$ cat src/rtl/ttl_event_scheduler_pkg.sv
`default_nettype none
// ============================================================================
// Package    : ttl_sched_pkg
// Description: Shared widths, event record and scheduler state encoding for
//              the timed TTL event scheduler.
// Revision   : 1.0 - initial release
// ============================================================================
package ttl_sched_pkg;

  // Default widths; the top-level parameters take these as their defaults
  localparam int TIME_WIDTH = 64;
  localparam int TTL_WIDTH  = 32;

  // One queued event: when to fire, which channels, and their new levels
  typedef struct packed {
    logic [TIME_WIDTH-1:0] tstamp;
    logic [TTL_WIDTH-1:0]  mask;
    logic [TTL_WIDTH-1:0]  value;
  } ttl_event_t;

  // Scheduler run state
  typedef enum logic {
    IDLE = 1'b0,
    RUN  = 1'b1
  } sched_state_t;

  // Masked merge: channels with mask=1 take the event level, others hold
  function automatic logic [TTL_WIDTH-1:0] apply_event(
    input logic [TTL_WIDTH-1:0] cur,
    input ttl_event_t           ev
  );
    return (cur & ~ev.mask) | (ev.value & ev.mask);
  endfunction

endpackage : ttl_sched_pkg
`default_nettype wire

$ cat src/rtl/ttl_event_scheduler_if.sv
`default_nettype none
// ============================================================================
// Interface  : ttl_event_scheduler_if
// Description: Command-side bundle between the AXI command decoder (master)
//              and the TTL event scheduler (slave): event handshake plus the
//              start/stop/flush/clear_error control pulses.
// Revision   : 1.0 - initial release
// ============================================================================
interface ttl_event_scheduler_if;
  import ttl_sched_pkg::*;

  // Event channel
  logic                  event_valid;
  logic                  event_ready;
  logic [TIME_WIDTH-1:0] event_time;
  logic [TTL_WIDTH-1:0]  event_mask;
  logic [TTL_WIDTH-1:0]  event_value;

  // Control pulses
  logic                  start;
  logic                  stop;
  logic                  flush;
  logic                  clear_error;

  // Command decoder side
  modport master (
    output event_valid, event_time, event_mask, event_value,
    output start, stop, flush, clear_error,
    input  event_ready
  );

  // Scheduler side
  modport slave (
    input  event_valid, event_time, event_mask, event_value,
    input  start, stop, flush, clear_error,
    output event_ready
  );

endinterface : ttl_event_scheduler_if
`default_nettype wire

$ cat src/rtl/ttl_event_scheduler_fifo.sv
`default_nettype none
// ============================================================================
// Module     : ttl_event_fifo
// Description: Synchronous first-word-fall-through FIFO of ttl_event_t.
//              The head entry is valid combinationally whenever the FIFO is
//              not empty. Flush empties it and discards a same-cycle push.
// Revision   : 1.0 - initial release
// ============================================================================
module ttl_event_fifo
  import ttl_sched_pkg::*;
#(
  parameter int DEPTH = 16,
  parameter int AW    = $clog2(DEPTH)
) (
  input  wire logic   clk,
  input  wire logic   rst_n,
  input  wire logic   i_push,
  input  ttl_event_t  i_data,
  input  wire logic   i_pop,
  input  wire logic   i_flush,
  output ttl_event_t  o_head,
  output logic        o_empty,
  output logic        o_full,
  output logic [AW:0] o_count
);

  ttl_event_t    r_mem [DEPTH];
  logic [AW-1:0] r_wr_ptr;
  logic [AW-1:0] r_rd_ptr;
  logic [AW:0]   r_count;

  logic          w_push;
  logic          w_pop;

  assign o_empty = (r_count == '0);
  assign o_full  = (r_count == (AW+1)'(DEPTH));
  assign o_count = r_count;
  assign o_head  = r_mem[r_rd_ptr];

  // A push is dropped when full; flush overrides both push and pop
  assign w_push  = i_push && !o_full  && !i_flush;
  assign w_pop   = i_pop  && !o_empty && !i_flush;

  // Storage write; contents need no reset because occupancy gates the head
  always_ff @(posedge clk) begin
    if (w_push) begin
      r_mem[r_wr_ptr] <= i_data;
    end
  end

  // Pointer and occupancy tracking; pointers wrap naturally at power-of-2 depth
  always_ff @(posedge clk) begin
    if (!rst_n) begin
      r_wr_ptr <= '0;
      r_rd_ptr <= '0;
      r_count  <= '0;
    end else if (i_flush) begin
      r_wr_ptr <= '0;
      r_rd_ptr <= '0;
      r_count  <= '0;
    end else begin
      if (w_push) begin
        r_wr_ptr <= r_wr_ptr + AW'(1);
      end
      if (w_pop) begin
        r_rd_ptr <= r_rd_ptr + AW'(1);
      end
      case ({w_push, w_pop})
        2'b10:   r_count <= r_count + (AW+1)'(1);
        2'b01:   r_count <= r_count - (AW+1)'(1);
        default: r_count <= r_count;
      endcase
    end
  end

endmodule : ttl_event_fifo
`default_nettype wire

$ cat src/rtl/ttl_event_scheduler.sv
`default_nettype none
// ============================================================================
// Module     : ttl_event_scheduler
// Description: Timed sequencer for the TTL output bank. Queues timestamped
//              {mask, value} events and applies each one to ttl_out on the
//              edge that ends the cycle in which the free-running timer has
//              reached the event timestamp (one-cycle output latency).
// Revision   : 1.0 - initial release
// ============================================================================
module ttl_event_scheduler #(
  parameter int TIME_WIDTH = 64,
  parameter int TTL_WIDTH  = 32,
  parameter int FIFO_DEPTH = 16,
  parameter int FIFO_AW    = $clog2(FIFO_DEPTH)
) (
  input  wire logic                  s_axi_aclk,
  input  wire logic                  s_axi_aresetn,
  ttl_event_scheduler_if.slave       evt,
  output logic [TTL_WIDTH-1:0]       ttl_out,
  output logic                       running,
  output logic [TIME_WIDTH-1:0]      timer,
  output logic [FIFO_AW:0]           fifo_count,
  output logic                       late_error
);
  import ttl_sched_pkg::*;

  sched_state_t          r_state;
  logic                  r_running;
  logic [TIME_WIDTH-1:0] r_timer;
  logic [TTL_WIDTH-1:0]  r_ttl;
  logic                  r_late;

  ttl_event_t            w_push_data;
  ttl_event_t            w_head;
  logic                  w_fifo_empty;
  logic                  w_fifo_full;
  logic                  w_push;
  logic                  w_flush;
  logic                  w_due;
  logic                  w_late;

  // Ready is held low while reset is asserted, otherwise it tracks free space
  assign evt.event_ready = s_axi_aresetn && !w_fifo_full;
  assign w_push          = evt.event_valid && evt.event_ready;
  assign w_push_data     = '{tstamp: evt.event_time,
                             mask:   evt.event_mask,
                             value:  evt.event_value};

  // Flush only takes effect while stopped so a running sequence stays intact
  assign w_flush = evt.flush && (r_state == IDLE);

  // Head is due once the timer has reached it; strictly past means late
  assign w_due   = (r_state == RUN) && !w_fifo_empty && (w_head.tstamp <= r_timer);
  assign w_late  = w_due && (w_head.tstamp < r_timer);

  ttl_event_fifo #(
    .DEPTH (FIFO_DEPTH),
    .AW    (FIFO_AW)
  ) u_fifo (
    .clk     (s_axi_aclk),
    .rst_n   (s_axi_aresetn),
    .i_push  (w_push),
    .i_data  (w_push_data),
    .i_pop   (w_due),
    .i_flush (w_flush),
    .o_head  (w_head),
    .o_empty (w_fifo_empty),
    .o_full  (w_fifo_full),
    .o_count (fifo_count)
  );

  // Run/idle FSM with the timer; stop has priority over start
  always_ff @(posedge s_axi_aclk) begin
    if (!s_axi_aresetn) begin
      r_state   <= IDLE;
      r_running <= 1'b0;
      r_timer   <= '0;
    end else if (evt.stop) begin
      r_state   <= IDLE;
      r_running <= 1'b0;
    end else if (evt.start) begin
      r_state   <= RUN;
      r_running <= 1'b1;
      r_timer   <= '0;
    end else if (r_state == RUN) begin
      r_timer   <= r_timer + TIME_WIDTH'(1);
    end
  end

  // Output levels: merge the due event into the masked channels
  always_ff @(posedge s_axi_aclk) begin
    if (!s_axi_aresetn) begin
      r_ttl <= '0;
    end else if (w_due) begin
      r_ttl <= apply_event(r_ttl, w_head);
    end
  end

  // Sticky late flag; a new late dispatch beats a same-cycle clear
  always_ff @(posedge s_axi_aclk) begin
    if (!s_axi_aresetn) begin
      r_late <= 1'b0;
    end else if (w_late) begin
      r_late <= 1'b1;
    end else if (evt.clear_error) begin
      r_late <= 1'b0;
    end
  end

  assign ttl_out    = r_ttl;
  assign running    = r_running;
  assign timer      = r_timer;
  assign late_error = r_late;

endmodule : ttl_event_scheduler
`default_nettype wire

$ cat src/flat_wrapper.sv
// flat-port wrapper written by rule: the top's interface ports become plain ports
module ttl_event_scheduler_flat import ttl_sched_pkg::*;
#(
  parameter int TIME_WIDTH = 64,
  parameter int TTL_WIDTH  = 32,
  parameter int FIFO_DEPTH = 16,
  parameter int FIFO_AW    = $clog2(FIFO_DEPTH)
)
  (s_axi_aclk, s_axi_aresetn, ttl_out, running, timer, fifo_count, late_error, evt_event_valid, evt_event_time, evt_event_mask, evt_event_value, evt_start, evt_stop, evt_flush, evt_clear_error, evt_event_ready);
  ttl_event_scheduler_if evt_i ();
  input  wire logic s_axi_aclk;
  input  wire logic s_axi_aresetn;
  output logic [TTL_WIDTH-1:0] ttl_out;
  output logic running;
  output logic [TIME_WIDTH-1:0] timer;
  output logic [FIFO_AW:0] fifo_count;
  output logic late_error;
  input wire logic [$bits(evt_i.event_valid)-1:0] evt_event_valid;
  input wire logic [$bits(evt_i.event_time)-1:0] evt_event_time;
  input wire logic [$bits(evt_i.event_mask)-1:0] evt_event_mask;
  input wire logic [$bits(evt_i.event_value)-1:0] evt_event_value;
  input wire logic [$bits(evt_i.start)-1:0] evt_start;
  input wire logic [$bits(evt_i.stop)-1:0] evt_stop;
  input wire logic [$bits(evt_i.flush)-1:0] evt_flush;
  input wire logic [$bits(evt_i.clear_error)-1:0] evt_clear_error;
  output wire logic [$bits(evt_i.event_ready)-1:0] evt_event_ready;
  assign evt_i.event_valid = evt_event_valid;
  assign evt_i.event_time = evt_event_time;
  assign evt_i.event_mask = evt_event_mask;
  assign evt_i.event_value = evt_event_value;
  assign evt_i.start = evt_start;
  assign evt_i.stop = evt_stop;
  assign evt_i.flush = evt_flush;
  assign evt_i.clear_error = evt_clear_error;
  assign evt_event_ready = evt_i.event_ready;
  ttl_event_scheduler #(.TIME_WIDTH(TIME_WIDTH), .TTL_WIDTH(TTL_WIDTH), .FIFO_DEPTH(FIFO_DEPTH), .FIFO_AW(FIFO_AW)) u_core (.s_axi_aclk(s_axi_aclk), .s_axi_aresetn(s_axi_aresetn), .evt(evt_i), .ttl_out(ttl_out), .running(running), .timer(timer), .fifo_count(fifo_count), .late_error(late_error));
endmodule
$ cat config.mk
export PLATFORM = ihp-sg13g2
export DESIGN_NAME = ttl_event_scheduler_flat
export DESIGN_NICKNAME = d
export VERILOG_FILES = /design/src/rtl/ttl_event_scheduler_pkg.sv /design/src/rtl/ttl_event_scheduler_if.sv /design/src/rtl/ttl_event_scheduler_fifo.sv /design/src/rtl/ttl_event_scheduler.sv /design/src/flat_wrapper.sv
export SDC_FILE = /design/constraint.sdc
export NUM_CORES = 2
export LEC_CHECK = 0
export ABC_AREA = 1
export BUFFER_PORTS_ARGS = -buffer_cell sg13g2_buf_2
export CAP_MARGIN = 20
export CORE_MARGIN = 20
export CORE_UTILIZATION = 30
export CTS_CLUSTER_DIAMETER = 40
export DETAILED_ROUTE_END_ITERATION = 6
export MAX_ROUTING_LAYER = Metal4
export PLACE_DENSITY = 0.49
export SETUP_SLACK_MARGIN = 0.4
export SYNTH_ARGS = -nofsm -noshare
export SYNTH_HDL_FRONTEND = slang
export SYNTH_SLANG_ARGS = --single-unit
$ cat constraint.sdc
create_clock -name s_axi_aclk -period 4.6 [get_ports s_axi_aclk]
set_input_delay 0.92 -clock s_axi_aclk [delete_from_list [all_inputs] [get_ports s_axi_aclk]]
set_output_delay 0.92 -clock s_axi_aclk [all_outputs]
set_load 0.01 [all_outputs]
==> metrics <==
root buf cell buf_16; failing checks max-fanout violations; worst skew pair latency 550 ps; arrival time of the worst setup path 4090 ps; Worst slew margin 71.6%; main combinational cell family by area after synthesis compound AO/OA/AOI/OAI gates; most common cell in the netlist nand2_1; GPL Wtd Cong 0.595; clock buffer depth 5; pre-CTS setup slack 530 ps; Net Sw Frac 16.5%; gr ovfl total 0; crit path kind flop to flop; Synth top area share 55.0%; height of the die 841 um; Worst EP required 5010 ps; hold_buf cts 0; Total Routed Length 490 mm; post-synthesis cell type count 40; htree depth 7; area of placed instances 0.210 mm^2; final setup margin 915 ps; # rows 211; post-synth top area cell dfrbpq_1; io pins 239; Final Hold Viols 0; Seq/Total Area, Yosys 55.0%; power share of the sequential group 43.2%; via count 90,300; mux cell area share after synthesis 0.377%; initial antenna violation count 13; largest net degree at the start of global routing 17; CP Launch Type flop; drt first pass iters 5; register bit total from synthesis 2,163; number of global-route vias before repair 92,800; # setup viols final 0; Well Taps 0; simple-gate area share of the yosys netlist 17.0%; IR drop worst, VDD 13,500 uV; All-Layer GR Usage 12.0%; Worst setup EP type flop; ys flop type dfrbpq_1; hpwl dp 375 mm; die area 0.708 mm^2; first-pass GRT wire length 710 mm; filler cell count 40,300; Cell Int Power 50,500 uW; wire per inst 30.4 um; min Tclk post-route 3690 ps; worst slew pin tran 712 ps; max-fanout violation count 4; compound-cell area share of the yosys netlist 18.5%; P_sw 10,000 uW; Warnings, synthesis 1; Post-synth top cells nand2_1 (2,691), o21ai_1 (2,687), dfrbpq_1 (2,163); fin. max-slew vios 0; cells after synthesis 12,200; Overall Power 60,500 uW; Clock Power Share 54.2%; Cell Area, Synth 0.193 mm^2; setup bufs post-CTS 0; Routed Antenna Nets 0; Inserted Clock Buffers 711; Worst Hold Class flop to flop; initial cell density of the core 30.2%; maximum fanout along the worst path 8; outcome finished with violations; fin nets 15,900; vias per cell 5.59; area grow syn2layout 27.5%; RSZ-0062 raised after global routing no; Post-Layout Inst Area 0.246 mm^2; Port-buffer cells 238; Fin Setup TNS 0 ps; Sink Count 2,163; Horiz. Die Dim 841 um; Achievable Freq 0.271 GHz; clock transition at the registers of the reported paths 20 ps; P_leak 26.0 uW; layout cell share with drive strength beyond 1 8.57%; CTS tree done; P per Cell Area 246 mW/mm^2; DR iter-0 viols 3,824; Remaining DRCs 0; Final Cycle Share 80.1%; Core Area 0.639 mm^2; xor and xnor area share after synthesis 0.0829%; Fin Clk Skew 25.0 ps; Max Cap Viol 0; Synth Area per Inst 15.8 um^2; Logic pwr share 2.6%; synth top area cells dfrbpq_1 (55%), o21ai_1 (13%), nand2_1 (10%)
stage by stage:
stage               instances  util, %  hold WS, ps
floorplan               14300        -          266
detailed placement      15100     32.8          279
global route            16200     38.5          293
global placement        15100     32.8          275
finish                  16200     38.5          282
CTS                     16200     38.5          285
state kept, by name, indices dropped and copies added, names as in the netlist, named ones only:
register and flops:
u_core.timer 64, u_core.ttl_out 32, u_core.u_fifo.r_mem 2048, u_core.r_state 1, u_core.late_error 1, u_core.u_fifo.r_wr_ptr 4, u_core.u_fifo.r_rd_ptr 4, u_core.u_fifo.o_count 5
final cells by class:
class / count / area, um^2 / area share (%)
Timing Repair Buffer: 1880 / 14500 / 5.90
Sequential cell: 2163 / 106000 / 43.1
Antenna cell: 3 / 16.3 / 0.00664
Inverter: 796 / 4380 / 1.78
Clock inverter: 267 / 1830 / 0.743
Tie cell: 2163 / 15700 / 6.39
Multi-Input combinational cell: 8093 / 69200 / 28.2
Clock buffer: 788 / 34200 / 13.9
critical path, cell delays in order, from the launching register on:
cell and delay [ps]:
dfrbpq_2 290, buf_8 160, buf_4 140, buf_2 120, buf_1 170, buf_1 160, buf_1 170, a21oi_1 90
o21ai_1 60, nand3_1 90, nand3_1 70, nand2_1 90, nand2_1 70, nand2_1 60, nor2_1 70, nand2_1 120
nor2_1 100, nand3_1 180, nor2_1 270, nand3_1 150, nand2_2 140, buf_8 140, buf_1 130, buf_1 160
nand2_1 130, a21oi_1 100, a21oi_1 60, nor2_1 60
power groups by stage:
stage / clock [uW] / sequential, uW / combinational (uW)
floorplan: 0 / 26300 / 1060
global placement: 0 / 26300 / 1540
detailed placement: 0 / 26300 / 1540
CTS: 33000 / 26100 / 1550
global route: 33900 / 26200 / 1780
finish: 32800 / 26100 / 1560
metal layers:
| metal | global-route usage [%] | vias to the layer above | routed length [um] |
|---|---|---|---|
| Metal3 | 15.2 | 1094 | 230000 |
| Metal1 | - | 47700 | - |
| Metal4 | 0.0742 | 0 | 8370 |
| Metal2 | 20.1 | 41500 | 252000 |
| Metal5 | - | - | 0 |
kinds of logic after synthesis:
| group | after synthesis |
|---|---|
| AOI/OAI and AO/OA | 3870 |
| other | 1 |
| DFF | 2163 |
| buffers and inverters | 1917 |
| muxes | 40 |
| and+or+nand+nor | 4172 |
| xor gates and xnor gates | 11 |
path summary, 6_finish.rpt:
| kind | slack, ps | start | end | depth (start not counted) |
|---|---|---|---|---|
| max reg2reg | 910 | flop | u_core.ttl_out[22]$_SDFFE_PN0P_ | 27 |
| max | 910 | flop | u_core.ttl_out[22]$_SDFFE_PN0P_ | 27 |
| min reg2reg | 280 | u_core.u_fifo.r_mem[12][25]$_DFFE_PP_ | u_core.u_fifo.r_mem[12][25]$_DFFE_PP_ | 2 |
| min | 280 | u_core.u_fifo.r_mem[12][25]$_DFFE_PP_ | u_core.u_fifo.r_mem[12][25]$_DFFE_PP_ | 2 |
placed cells by master (no fill, tap or decap), types with 20 or more instances in the layout:
cell	netlist	routed
buf_2	54	324
inv_1	785	898
inv_4	1	27
dfrbpq_1	2163	2162
nand2b_1	194	194
nor2b_1	49	49
inv_2	8	136
buf_1	848	1526
nand3b_1	20	20
nand2_1	2691	2691
nor3_1	137	137
a221oi_1	35	35
nor2_1	358	358
tiehi	1	2163
nand2_2	25	25
a22oi_1	80	80
nand3_1	608	608
buf_16	76	716
a21o_1	32	32
mux2_1	40	40
nor2_2	20	20
a21oi_1	1024	1024
and2_1	21	21
buf_4	34	24
o21ai_1	2687	2687
buf_8	109	78
what timing repair did:
action                                  4_1_cts  5_1_grt
resized for setup                             0        3
hold endpoints to repair                      0        0
endpoints found under the setup margin        0        8
Power figures use the tool's default switching activity.
